**config.mk**
```make
export PLATFORM = ihp-sg13g2
export DESIGN_NAME = fsmc_slave_arbiter
export DESIGN_NICKNAME = d
export VERILOG_FILES = /design/src/rtl/fsmc_slave_arbiter.sv
export SDC_FILE = /design/constraint.sdc
export NUM_CORES = 1
export LEC_CHECK = 0
export ABC_CLOCK_PERIOD_IN_PS = 3350
export CORE_UTILIZATION = 60
export CTS_CLUSTER_SIZE = 6
export DETAILED_ROUTE_END_ITERATION = 7
export DONT_BUFFER_PORTS = 1
export PLACE_DENSITY = 0.83
export SKIP_LAST_GASP = 1
export SLEW_MARGIN = 5
export SYNTH_ARGS = -nofsm -noshare
export SYNTH_HDL_FRONTEND = slang
export SYNTH_SLANG_ARGS = --single-unit
export TNS_END_PERCENT = 20
```
**constraint.sdc**
```tcl
create_clock -name clk -period 3.35 [get_ports clk]
set_clock_uncertainty 0.2 [all_clocks]
set_input_delay 0.67 -clock clk [delete_from_list [all_inputs] [get_ports clk]]
set_output_delay 0.67 -clock clk [all_outputs]
set_load 0.02 [all_outputs]
```
**src/rtl/fsmc_slave_arbiter.sv**
```systemverilog
// Routes one-hot FSMC chip-select accesses to per-slave strobes, waits for ack, bounds with timeout.
// Build macro FSMC_ARB_STATS_EN adds saturating acc_cnt/to_cnt statistics outputs.
module fsmc_slave_arbiter #(
  parameter int unsigned       NUM_SLAVES   = 4,
  parameter int unsigned       DATA_W       = 16,
  parameter int unsigned       TIMEOUT_CYC  = 64,
  parameter logic [DATA_W-1:0] TIMEOUT_DATA = 16'hDEAD
) (
  input  logic                         clk,
  input  logic                         reset_n,
  input  logic [NUM_SLAVES-1:0]        cs,
  input  logic                         state,
  input  logic [DATA_W-1:0]            wr_data,
  output logic [DATA_W-1:0]            rd_data,
  output logic [NUM_SLAVES-1:0]        slv_sel,
  output logic                         slv_rd,
  output logic                         slv_wr,
  output logic [DATA_W-1:0]            slv_wdata,
  input  logic [NUM_SLAVES*DATA_W-1:0] slv_rdata,
  input  logic [NUM_SLAVES-1:0]        slv_ack,
  output logic                         busy,
  input  logic                         err_clr,
  output logic                         err_timeout,
  output logic                         err_multi
`ifdef FSMC_ARB_STATS_EN
  ,
  output logic [15:0]                  acc_cnt,
  output logic [15:0]                  to_cnt
`endif
);

  localparam logic [1:0] IDLE = 2'd0;
  localparam logic [1:0] REQ  = 2'd1;
  localparam logic [1:0] HOLD = 2'd2;

  localparam int unsigned     CntW    = (TIMEOUT_CYC > 1) ? $clog2(TIMEOUT_CYC) : 1;
  localparam logic [CntW-1:0] CntLast = CntW'(TIMEOUT_CYC - 1);

  logic [1:0]            r_state, w_state;
  logic [CntW-1:0]       r_cnt, w_cnt;
  logic [NUM_SLAVES-1:0] r_sel, w_sel;
  logic                  r_rd, w_rd, r_wr, w_wr;
  logic [DATA_W-1:0]     r_wdata, w_wdata, r_rdata, w_rdata, w_slice;
  logic                  r_err_to, w_err_to, r_err_multi, w_err_multi;
  logic                  w_ack, w_timeout, w_to_set;

  always_comb begin
    w_slice = '0;
    for (int i = 0; i < NUM_SLAVES; i++) begin
      if (r_sel[i]) w_slice = slv_rdata[DATA_W*i +: DATA_W];
    end
  end

  // Only the latched slave's ack counts; stray acks are ignored.
  assign w_ack     = |(slv_ack & r_sel);
  assign w_timeout = (r_cnt == CntLast);

  always_comb begin
    w_state     = r_state;
    w_cnt       = r_cnt;
    w_sel       = r_sel;
    w_rd        = r_rd;
    w_wr        = r_wr;
    w_wdata     = r_wdata;
    w_rdata     = r_rdata;
    w_to_set    = 1'b0;
    w_err_multi = r_err_multi & ~err_clr;
    case (r_state)
      IDLE: begin
        if ($onehot(cs)) begin
          w_state = REQ;
          w_cnt   = '0;
          w_sel   = cs;
          w_rd    = state;
          w_wr    = ~state;
          w_wdata = wr_data;
        end else if (cs != '0) begin
          w_state     = HOLD;
          w_err_multi = 1'b1;
        end
      end
      REQ: begin
        // Priority: ack, then host abort, then timeout.
        if (w_ack) begin
          if (r_rd) w_rdata = w_slice;
          w_state = HOLD;
        end else if (cs == '0) begin
          w_state = IDLE;
        end else if (w_timeout) begin
          if (r_rd) w_rdata = TIMEOUT_DATA;
          w_to_set = 1'b1;
          w_state  = HOLD;
        end else begin
          w_cnt = r_cnt + CntW'(1);
        end
        if (w_state != REQ) begin
          w_sel = '0;
          w_rd  = 1'b0;
          w_wr  = 1'b0;
        end
      end
      HOLD: begin
        if (cs == '0) w_state = IDLE;
      end
      default: w_state = IDLE;
    endcase
    w_err_to = (r_err_to & ~err_clr) | w_to_set;
  end

  always_ff @(posedge clk or negedge reset_n) begin
    if (!reset_n) begin
      r_state     <= IDLE;
      r_cnt       <= '0;
      r_sel       <= '0;
      r_rd        <= 1'b0;
      r_wr        <= 1'b0;
      r_wdata     <= '0;
      r_rdata     <= '0;
      r_err_to    <= 1'b0;
      r_err_multi <= 1'b0;
    end else begin
      r_state     <= w_state;
      r_cnt       <= w_cnt;
      r_sel       <= w_sel;
      r_rd        <= w_rd;
      r_wr        <= w_wr;
      r_wdata     <= w_wdata;
      r_rdata     <= w_rdata;
      r_err_to    <= w_err_to;
      r_err_multi <= w_err_multi;
    end
  end

  assign rd_data     = r_rdata;
  assign slv_sel     = r_sel;
  assign slv_rd      = r_rd;
  assign slv_wr      = r_wr;
  assign slv_wdata   = r_wdata;
  assign busy        = (r_state != IDLE);
  assign err_timeout = r_err_to;
  assign err_multi   = r_err_multi;

`ifdef FSMC_ARB_STATS_EN
  logic [15:0] r_acc_cnt, r_to_cnt;
  logic        w_acc_evt;

  assign w_acc_evt = (r_state == REQ) && w_ack;

  // A clear coinciding with an event leaves the counter at 1, mirroring set-wins on the flags.
  always_ff @(posedge clk or negedge reset_n) begin
    if (!reset_n) begin
      r_acc_cnt <= '0;
      r_to_cnt  <= '0;
    end else begin
      if (err_clr) r_acc_cnt <= {15'd0, w_acc_evt};
      else if (w_acc_evt && (r_acc_cnt != 16'hFFFF)) r_acc_cnt <= r_acc_cnt + 16'd1;
      if (err_clr) r_to_cnt <= {15'd0, w_to_set};
      else if (w_to_set && (r_to_cnt != 16'hFFFF)) r_to_cnt <= r_to_cnt + 16'd1;
    end
  end

  assign acc_cnt = r_acc_cnt;
  assign to_cnt  = r_to_cnt;
`endif

endmodule
```
Word level (Yosys, flattened, before mapping):

Index checks and enable logic that the tools add are counted.

* bits of input ports: 92
* register bits: 48

* reductions and logical operators: 12
* equal/unequal tests: 15
* bitwise logic cells: 6
* muxes and demuxes: 37
* add/subtract/negate cells: 4

Operator list (count)
* 2-to-1 mux 16 bit: 9
* 2-to-1 mux 6 bit: 4
* inequality test 2 bit (second input constant): 8
* 2-to-1 mux 2 bit: 7
* case mux 6 bit (2 select lines): 1
* 2-to-1 mux 1 bit: 10
* AND reduction 5 bit: 2
* 2-to-1 mux 4 bit: 2
* case mux 4 bit (2 select lines): 1
* adder 6 x 1 -> 6 bit (second input constant): 1
* == test 6 bit (second input constant): 1
* case mux 2 bit (3 select lines): 1
* nonzero test 2 bit: 3
* adder 1 x 1 -> 2 bit: 2
* AND 4 bit: 1
* logical NOT 4 bit: 1
* case mux 1 bit (2 select lines): 2
* AND reduction 2 bit: 2
* nonzero test 4 bit: 1
* OR reduction 4 bit: 1
* adder 2 x 2 -> 3 bit: 1
* == test 3 x 1 -> 1 bit (second input constant): 1
* inequality test 3 x 2 -> 1 bit (second input constant): 1
* inequality test 3 bit (second input constant): 1
* other kinds (8): 10

Longest topological paths before layout:

Gate-level depths: netlist of run 1.

* word-level depth: 8
* depth in mapped cells: 7
* depth with buffers taken out: 6

Worst setup path after synthesis of run 1:

Ideal clock, no wire load.

* path kind: input -> register
* start point: input port cs[3]
* end point: register r_wdata[10] (netlist: slv_wdata[10])
* setup slack: 1637 ps
* path buffers: 1
* arrival: 1391 ps
* setup time: 122 ps
* stages: 5
* cells stage by stage: xnor2_1 or3_1 a21oi_2 buf_8 mux2_1

* longest elaborated chain between the ends: 4

RTL lines
* from (decl): RTL line 11 `input logic [NUM_SLAVES-1:0] cs,`
* adder 1 x 1 -> 2 bit (not written as such): RTL line 70 `if ($onehot(cs)) begin`
* adder 2 x 2 -> 3 bit (not written as such): RTL line 70
* == test 3 x 1 -> 1 bit: RTL line 70
* AND reduction 2 bit (no source line)
* to (signal assigned): RTL line 127 `r_wdata <= w_wdata;`
* to (decl): RTL line 43 `logic [DATA_W-1:0] r_wdata, w_wdata, r_rdata, w_rdata, w_slice;`

No other way between the ends.
A chain may end at the register's enable or synchronous reset.

Final worst setup path of run 1:

* start point: register r_sel[2] (netlist: slv_sel[2])
* end point: register r_rdata[9] (netlist: rd_data[9])

* longest elaborated chain between the ends: 4
* elaborated cells between the ends (all ways): 10

RTL lines
* from (decl): RTL line 41 `logic [NUM_SLAVES-1:0] r_sel, w_sel;`
* from (signal assigned): RTL line 124 `r_sel <= w_sel;`
* AND 4 bit or 2-to-1 mux 16 bit (tied branches): RTL line 55, 50
* OR reduction 4 bit or 2-to-1 mux 16 bit (tied branches): RTL line 55, 50
* inequality test 2 bit (no source line), or another cell as far along
* AND reduction 5 bit (no source line) or 2-to-1 mux 16 bit (tied branches)
* to (signal assigned): RTL line 128 `r_rdata <= w_rdata;`
* to (decl): RTL line 43

Parallel ways exist; a longest one is shown, timed or not. The select of a mux whose other input is x is not followed.

==> metrics.md, run 1 <==
| Metric | Value |
|---|---|
| Status | `finished, final reports clean` |
| Clock buffer count from CTS | `9` |
| Post-Syn Nets | `~350` |
| Mux cell area share after synthesis | `just over 7%` |
| Wl on Metal2 | `5.472 mm` |
| Fin nets | `about 370` |
| CTS Hold Bufs | `0` |
| Synth top cells by count | `dfrbpq_1 (48), o21ai_1 (24), a21oi_1 (22), a22oi_1 (22), nor2b_1 (19)` |
| R2r startpoint | `slv_sel[2]$_DFFE_PN0P_` |
| Yosys reg bits | `48` |
| CP Launch Type | `flip-flop` |
| MaxCap Viol Count | `0` |
| Sequential area share after synthesis | `between 50% and 60%` |
| Clk sink count | `48` |
| CP endpoint kind | `flip-flop` |
| Hold_sp | `r_cnt[1]$_DFFE_PN0P_` |
| Post-synthesis compound-gate area fraction | `around a fifth` |
| Post-CTS sizing | `0` |
| Top-count cell post-synth | `dfrbpq_1` |
| GRT Total Usage | `between 9 and 10%` |
| ANT cells | `0` |
| Post-synth cell types | `31` |
| Area growth syn-to-layout | `1.584%` |
| Core ar. | `about 0.0072 mm^2` |
| Root Driver | `buf_4` |
| Final ANT Viol Nets | `0` |
| Die X | `122.4 um` |
| Vias in the first global route | `roughly 2,000` |
| First-pass DRT Iterations | `4` |
| Reg-to-reg endpoint | `rd_data[9]$_DFFE_PN0P_` |
| GRT overflow | `0` |
| Routed wl Metal4 | `approximately 230 um` |
| Flop-to-flop setup slack | `~1.5 ns` |
| Tmin final | `roughly 1.8 ns` |
| CP Launch Point | `slv_sel[2]$_DFFE_PN0P_` |
| Worst-Margin Slew | `a little under 0.3 ns` |
| Fmax | `543.8 MHz` |
| CTS Buffer Depth | `2` |
| Placed cell count | `around 260` |
| Post-synth top area share | `between 50% and 60%` |
| Initial antenna violation count | `0` |
| Reg2Reg Depth | `9` |
| Synth area leaders | `dfrbpq_1 (51%), mux2_1 (7.1%), a22oi_1 (5.2%)` |
| I/O Pins | `about 130` |
| IR drop worst, VDD | `between 0.0015 and 0.002 V` |
| Routability cong. | `0.5054` |
| CTS tree | `built` |
| Crit Path Category | `flip-flop to flip-flop` |
| Final setup fails | `0` |
| PwrDens | `roughly 290 mW/mm^2` |
| Initial Utilization | `63.41%` |
| Arr. time, crit path | `1.72 ns` |
| WP data required | `3.23 ns` |
| Largest net degree at the start of global routing | `a little under 50` |
| Hold Violations, Final | `0` |
| CTS H-tree depth | `3` |
| Uppermost layer routed | `Metal4` |
| WL Metal3 | `4.272 mm` |
| Mapped Cells | `262` |
| # DRC | `0` |
| Clk slew on worst S/H paths | `~0.04 ns` |
| Setup bufs post-CTS | `0` |
| Leak | `0.1819 uW` |
| Die area | `0.01498 mm^2` |
| Share of layout cells above drive strength 1 | `5.495%` |
| Fin crit share | `between 50% and 60%` |
| Max-fanout violation count | `0` |
| DR vias | `between 2,000 and 2,500` |
| Post-Layout Inst Area | `0.004654 mm^2` |
| Fin cells | `between 200 and 300` |
| HP Class | `flip-flop to flip-flop` |
| Avg WL per Cell | `roughly 37 um` |
| Yosys top cell by area | `dfrbpq_1` |
| Unrepaired setup endpoints after global routing | `false` |
| Post-DP Area | `0.004523 mm^2` |
| Final design utilization | `64.41%` |
| DIE HEIGHT | `122.4 um` |
| Starting DRT DRC Count | `151` |
| Worst-Skew Late Latency | `0.22 ns` |
| Slew headroom | `approximately 88%` |
| Sum of routed wire length over all layers | `roughly 10 mm` |
| Port bufs | `0` |
| Max Slew Vio Count | `0` |
| Detail Placement HPWL | `around 8 mm` |
| Xor and xnor area share after synthesis | `less than 1%` |
| Setup TNS | `0 ns` |
| Via density | `7.418` |
| Warnings, synthesis | `1` |
| Synthesized area per cell | `17.49 um^2` |
| Ys flop type | `dfrbpq_1` |
| Worst setup path end | `rd_data[9]$_DFFE_PN0P_` |
| Mapped Area | `between 0.004 and 0.005 mm^2` |
| Simple-gate share of the synthesized area | `13.90%` |
| Row Count | `22` |
| First-pass GRT wire length | `approximately 15 mm` |
| Critical-path maximum fanout | `8` |
| Largest family of logic cells by synthesized area | `compound AO/OA/AOI/OAI gates` |
| # Taps | `0` |
## cell usage in the layout (no fill, tap or decap), drive strengths merged, types with 8 or more instances in the layout
| master | n |
|---|---|
| a221oi | 16 |
| a22oi | 22 |
| nor2b | 20 |
| nand2 | 8 |
| dfrbpq | 48 |
| nor3 | 16 |
| mux2 | 18 |
| o21ai | 24 |
| buf | 31 |
| a21oi | 23 |
| inv | 19 |
## logic make-up after synthesis
logic type | after synthesis
and+or+nand+nor | 69
AOI/OAI and AO/OA | 87
buffers and inverters | 39
muxes | 18
xor gates and xnor gates | 1
DFF | 48
## per-layer routing
metal   vias up  GRT usage [%]
Metal4        0        0.03200
Metal2      948          24.29
Metal5        -              0
Metal3       58          13.12
Metal1     1019              -
## area by class of cell
cell class | count | area, um^2
fillers | 364 | 2571
flip-flops and latches | 48 | 2351
multi-input cells | 175 | 1907
repair buffers | 22 | 159.7
clock buffers | 9 | 130.6
inverters | 19 | 105.2
## registers in the layout, summed over array words and instances (netlist names)
signal,count
err_multi,1
err_timeout,1
r_cnt,6
r_state,2
rd_data,16
slv_rd,1
slv_sel,4
slv_wdata,16
slv_wr,1
## critical path, stage by stage, from the launching register on
cell,delay (ns)
dfrbpq_1,0.28
buf_1,0.22
buf_1,0.19
buf_1,0.18
buf_1,0.14
buf_1,0.14
a221oi_1,0.06
nor3_1,0.12
a21oi_1,0.06
a22oi_1,0.11
## stage by stage
step / power [uW] / setup WS (ns) / hold slack, ns
after floorplan: 1099 / 1.637 / 0.08125
after global placement: 1136 / 1.442 / 0.09836
after detailed placement: 1143 / 1.354 / 0.1118
after CTS: 1354 / 1.531 / 0.1250
after global routing: 1396 / 1.338 / 0.1602
final: 1342 / 1.511 / 0.1269
## worst min path at each step
stage,endpoint,slack [ns],depth (start not counted)
2_1_floorplan,r_cnt[1]$_DFFE_PN0P_,0.08,2
5_1_grt,r_cnt[1]$_DFFE_PN0P_,0.16,2
3_3_place_gp,r_cnt[1]$_DFFE_PN0P_,0.1,2
6_report,r_cnt[1]$_DFFE_PN0P_,0.13,2
3_5_place_dp,r_cnt[1]$_DFFE_PN0P_,0.11,2
4_1_cts,r_cnt[1]$_DFFE_PN0P_,0.12,2
## power breakdown
| part | total (uW) | switching, uW | internal [uW] |
|---|---|---|---|
| clock network | 212 | 113 | 98.7 |
| logic | 115 | 49.8 | 64.8 |
| registers | 1020 | 112 | 903 |
| total | 1340 | 275 | 1070 |
Note: power is estimated with default switching activity, not from simulation.
==> run 2, diff against run 1 <==
--- a/config.mk
+++ b/config.mk
@@ -5,7 +5,8 @@
 export SDC_FILE = /design/constraint.sdc
 export NUM_CORES = 1
 export LEC_CHECK = 0
-export ABC_CLOCK_PERIOD_IN_PS = 3350
+export ABC_AREA = 1
+export ABC_CLOCK_PERIOD_IN_PS = 1770
 export CORE_UTILIZATION = 60
 export CTS_CLUSTER_SIZE = 6
 export DETAILED_ROUTE_END_ITERATION = 7
==> constraint.sdc (replaced) <==
create_clock -name clk -period 1.77 [get_ports clk]
set_clock_uncertainty 0.2 [all_clocks]
set_input_delay 0.354 -clock clk [delete_from_list [all_inputs] [get_ports clk]]
set_output_delay 0.354 -clock clk [all_outputs]
set_load 0.02 [all_outputs]
==> run 2 against run 1 <==
Effect of this change:
- register-to-register slack got worse by 1.3 ns
- critical path type unchanged
- largest cell class is now multi-input gates
- critical endpoint is now rd_data[14]$_DFFE_PN0P_
- clock-buffer cell count unchanged
- setup slack got worse by 1.3 ns
- global-route usage decreased by 0.094 points
- hold slack got worse by 0.10 ns
==> metrics.md, run 2 <==
| Metric | Value |
|---|---|
| Die X | `128.2 um (+4.7%)` |
| Comb power frac | `29.9% (+21 points)` |
| PwrDens | `770.2 mW/mm^2 (+170%)` |
| Post-CTS sizing | `0 (unchanged)` |
| Yosys reg bits | `48 (unchanged)` |
| Synth top cells by count | `nand2_1 (78), dfrbpq_1 (48), a21oi_1 (45)` |
| Largest net degree at the start of global routing | `49 (unchanged)` |
| GRT overflow | `0 (unchanged)` |
| WP data required | `1.67 ns (-1.56 ns)` |
| Starting DRT DRC Count | `123 (-19%)` |
| Vias in the first global route | `2,396 (+22%)` |
| ANT cells | `0 (unchanged)` |
| DR vias | `2,425 (+20%)` |
| HP Class | `primary input to async pin` |
| Slowest stage cell, crit path | `dfrbpq_1` |
| MaxCap Viol Count | `0 (unchanged)` |
| Core ar. | `0.008404 mm^2 (+16%)` |
| IR drop worst, VDD | `0.007935 V (+360%)` |
| Setup TNS | `0 ns (unchanged)` |
| Avg WL per Cell | `27.77 um (-24%)` |
| CP endpoint kind | `flip-flop` |
| GRT Total Usage | `8.929% (-0.094 points)` |
| # Taps | `0 (unchanged)` |
| Commonest cells after routing, fill and taps aside | `nand2_1 (78), dfrbpq_1 (48), a21oi_1 (45)` |
| Port bufs | `0 (unchanged)` |
| Sw Pwr | `1389 uW (+410%)` |
| Routability cong. | `0.5150 (+1.9%)` |
| I/O Pins | `133 (unchanged)` |
| Post-synth cell types | `24 (-23%)` |
| Power Internal | `2740 uW (+160%)` |
| First-pass GRT wire length | `16.25 mm (+11%)` |
| CTS tree | `built` |
| Sum of routed wire length over all layers | `10.75 mm (+7.7%)` |
| Synthesized area per cell | `14.27 um^2 (-18%)` |
| Area growth syn-to-layout | `2.926%` |
| Routed wl Metal4 | `204 um (-12%)` |
| Synth area leaders | `dfrbpq_1 (45%), nand2_1 (11%), a21oi_1 (7.8%)` |
| Status | `finished, final reports clean` |
| Clk slew on worst S/H paths | `0.04 ns (about the same)` |
| Commonest non-fill, non-tap cell in the layout | `nand2_1` |
| Final design utilization | `63.80% (-0.62 points)` |
| Area of the multi-input gates | `0.002402 mm^2 (+26%)` |
| Die area | `0.01643 mm^2 (+9.7%)` |
| Worst-Margin Slew | `0.2522 ns (-0.04314 ns)` |
| Fin nets | `481 (+31%)` |
| Yosys top cell by area | `dfrbpq_1` |
| Share of layout cells above drive strength 1 | `7.494% (+2.0 points)` |
| Arr. time, crit path | `1.44 ns (-0.28 ns)` |
| Critical-path maximum fanout | `7 (-1)` |
| Unrepaired setup endpoints after global routing | `false` |
| CTS Buffer Depth | `2 (unchanged)` |
| Top-count cell post-synth | `nand2_1` |
| Crit Path Category | `flip-flop to flip-flop` |
| CP peak stage delay | `0.22 ns (-0.06 ns)` |
| Critical path buffer and inverter count | `2 (-3)` |
| Warnings, synthesis | `1 (unchanged)` |
| Clock buffer count from CTS | `9 (unchanged)` |
| Sequential Area | `0.002351 mm^2 (unchanged)` |
| Ys flop type | `dfrbpq_1` |
| Row Count | `24 (+9.1%)` |
| Worst-Skew Late Latency | `0.22 ns (about the same)` |
| # DRC | `0 (unchanged)` |
| Root Driver | `buf_4` |
| Max Slew Vio Count | `0 (unchanged)` |
| Setup bufs post-CTS | `0 (unchanged)` |
| CP delay by family, top | `simple AND/OR/NAND/NOR gates` |
| Mapped Cells | `365 (+39%)` |
| CTS Hold Bufs | `1 (+1)` |
| Wl on Metal2 | `6.565 mm (+20%)` |
| Final setup fails | `0 (unchanged)` |
| Detail Placement HPWL | `8.920 mm (+9.2%)` |
| Sw Ratio | `33.63% (+13 points)` |
| Initial antenna violation count | `0 (unchanged)` |
| Clk sink count | `48 (unchanged)` |
| Via density | `6.266 (-16%)` |
| WL Metal3 | `3.975 mm (-7.0%)` |
| Tmin final | `1.535 ns (-0.3035 ns)` |
| DIE HEIGHT | `128.2 um (+4.7%)` |
| CP Launch Type | `flip-flop` |
| Initial Utilization | `61.98% (-1.4 points)` |
| Post-synth top area share | `45.14% (-6.2 points)` |
| CP Cell Sequence | `nand2_2 > nor3_2 > nand4_1 > nand2_2 > buf_2 > buf_1 > nand4_1 > nand2_1` |
| First-pass DRT Iterations | `4 (unchanged)` |
| Fmax | `651.3 MHz (+20%)` |
| Clock group share of total power | `10.0% (-5.8 points)` |
| Sequential area share after synthesis | `45.14% (-6.2 points)` |
| Filler instances | `463 (+27%)` |
| Final ANT Viol Nets | `0 (unchanged)` |
| Leak | `0.2095 uW (+15%)` |
| Slew headroom | `89.94% (+1.7 points)` |
| Mapped Area | `0.005209 mm^2 (+14%)` |
| Max-fanout violation count | `0 (unchanged)` |
| Reg power frac | `60.1% (-16 points)` |
| Hold Violations, Final | `0 (unchanged)` |
| Post-Syn Nets | `457 (+29%)` |
| Fin crit share | `86.74% (+32 points)` |
| CTS H-tree depth | `3 (unchanged)` |
## run 2: through the flow
| step | cell area, um^2 | std cells | power [uW] | setup WS, ns | hold WS [ns] |
|---|---|---|---|---|---|
| 2_1_floorplan | 5209 | 365 | 3414 | 0.4132 | 0.08656 |
| 4_1_cts | 5345 | 386 | 4151 | 0.2560 | 0.002140 |
| 3_3_place_gp | 5198 | 376 | 3678 | 0.2549 | 0.1014 |
| 5_1_grt | 5362 | 387 | 4393 | 0.1164 | 0.007850 |
| 3_5_place_dp | 5198 | 376 | 3738 | 0.2258 | 0.1175 |
| 6_report | 5362 | 387 | 4130 | 0.2347 | 0.02686 |
## run 2: final timing paths
kind / end / cells after the start / start / slack (ns)
max: rd_data[14]$_DFFE_PN0P_ / 8 / r_cnt[0]$_DFFE_PN0P_ / 0.23
min: slv_wdata[4]$_DFFE_PN0P_ / 0 / reset_n / 0.03
max reg2reg: rd_data[14]$_DFFE_PN0P_ / 8 / r_cnt[0]$_DFFE_PN0P_ / 0.23
min in group clk: slv_wdata[12]$_DFFE_PN0P_ / 1 / wr_data[12] / 0.05
min reg2reg: r_cnt[1]$_DFFE_PN0P_ / 2 / r_cnt[1]$_DFFE_PN0P_ / 0.13
max in group asynchronous: rd_data[6]$_DFFE_PN0P_ / 0 / reset_n / 1.30
## run 2: area by class of cell
class / count / area share [%]
multi-input combinational: 258 / 44.81
clock buffer: 9 / 2.437
sequential: 48 / 43.86
inverter: 36 / 3.655
timing repair buffer: 36 / 5.245
## run 2: logic make-up after synthesis
family	share of synthesized area (%)
buffers and inverters	8.743
muxes	5.573
AOI/OAI and AO/OA	11.53
and+or+nand+nor	28.74
xor gates and xnor gates	0.2787
DFF	45.14
## run 2: power by group through the flow
stage | logic [uW] | registers, uW | clock network (uW)
floorplan | 1000 | 2410 | 0
global placement | 1170 | 2500 | 0
detailed placement | 1230 | 2510 | 0
CTS | 1230 | 2490 | 424
global route | 1410 | 2520 | 460
finish | 1240 | 2480 | 412
## run 2: per-layer routing
| metal | part of all wire (%) | track usage (%) |
|---|---|---|
| Metal2 | 61 | 26.17 |
| Metal3 | 37 | 11.38 |
| Metal4 | 1.9 | 0 |
| Metal5 | 0 | 0 |
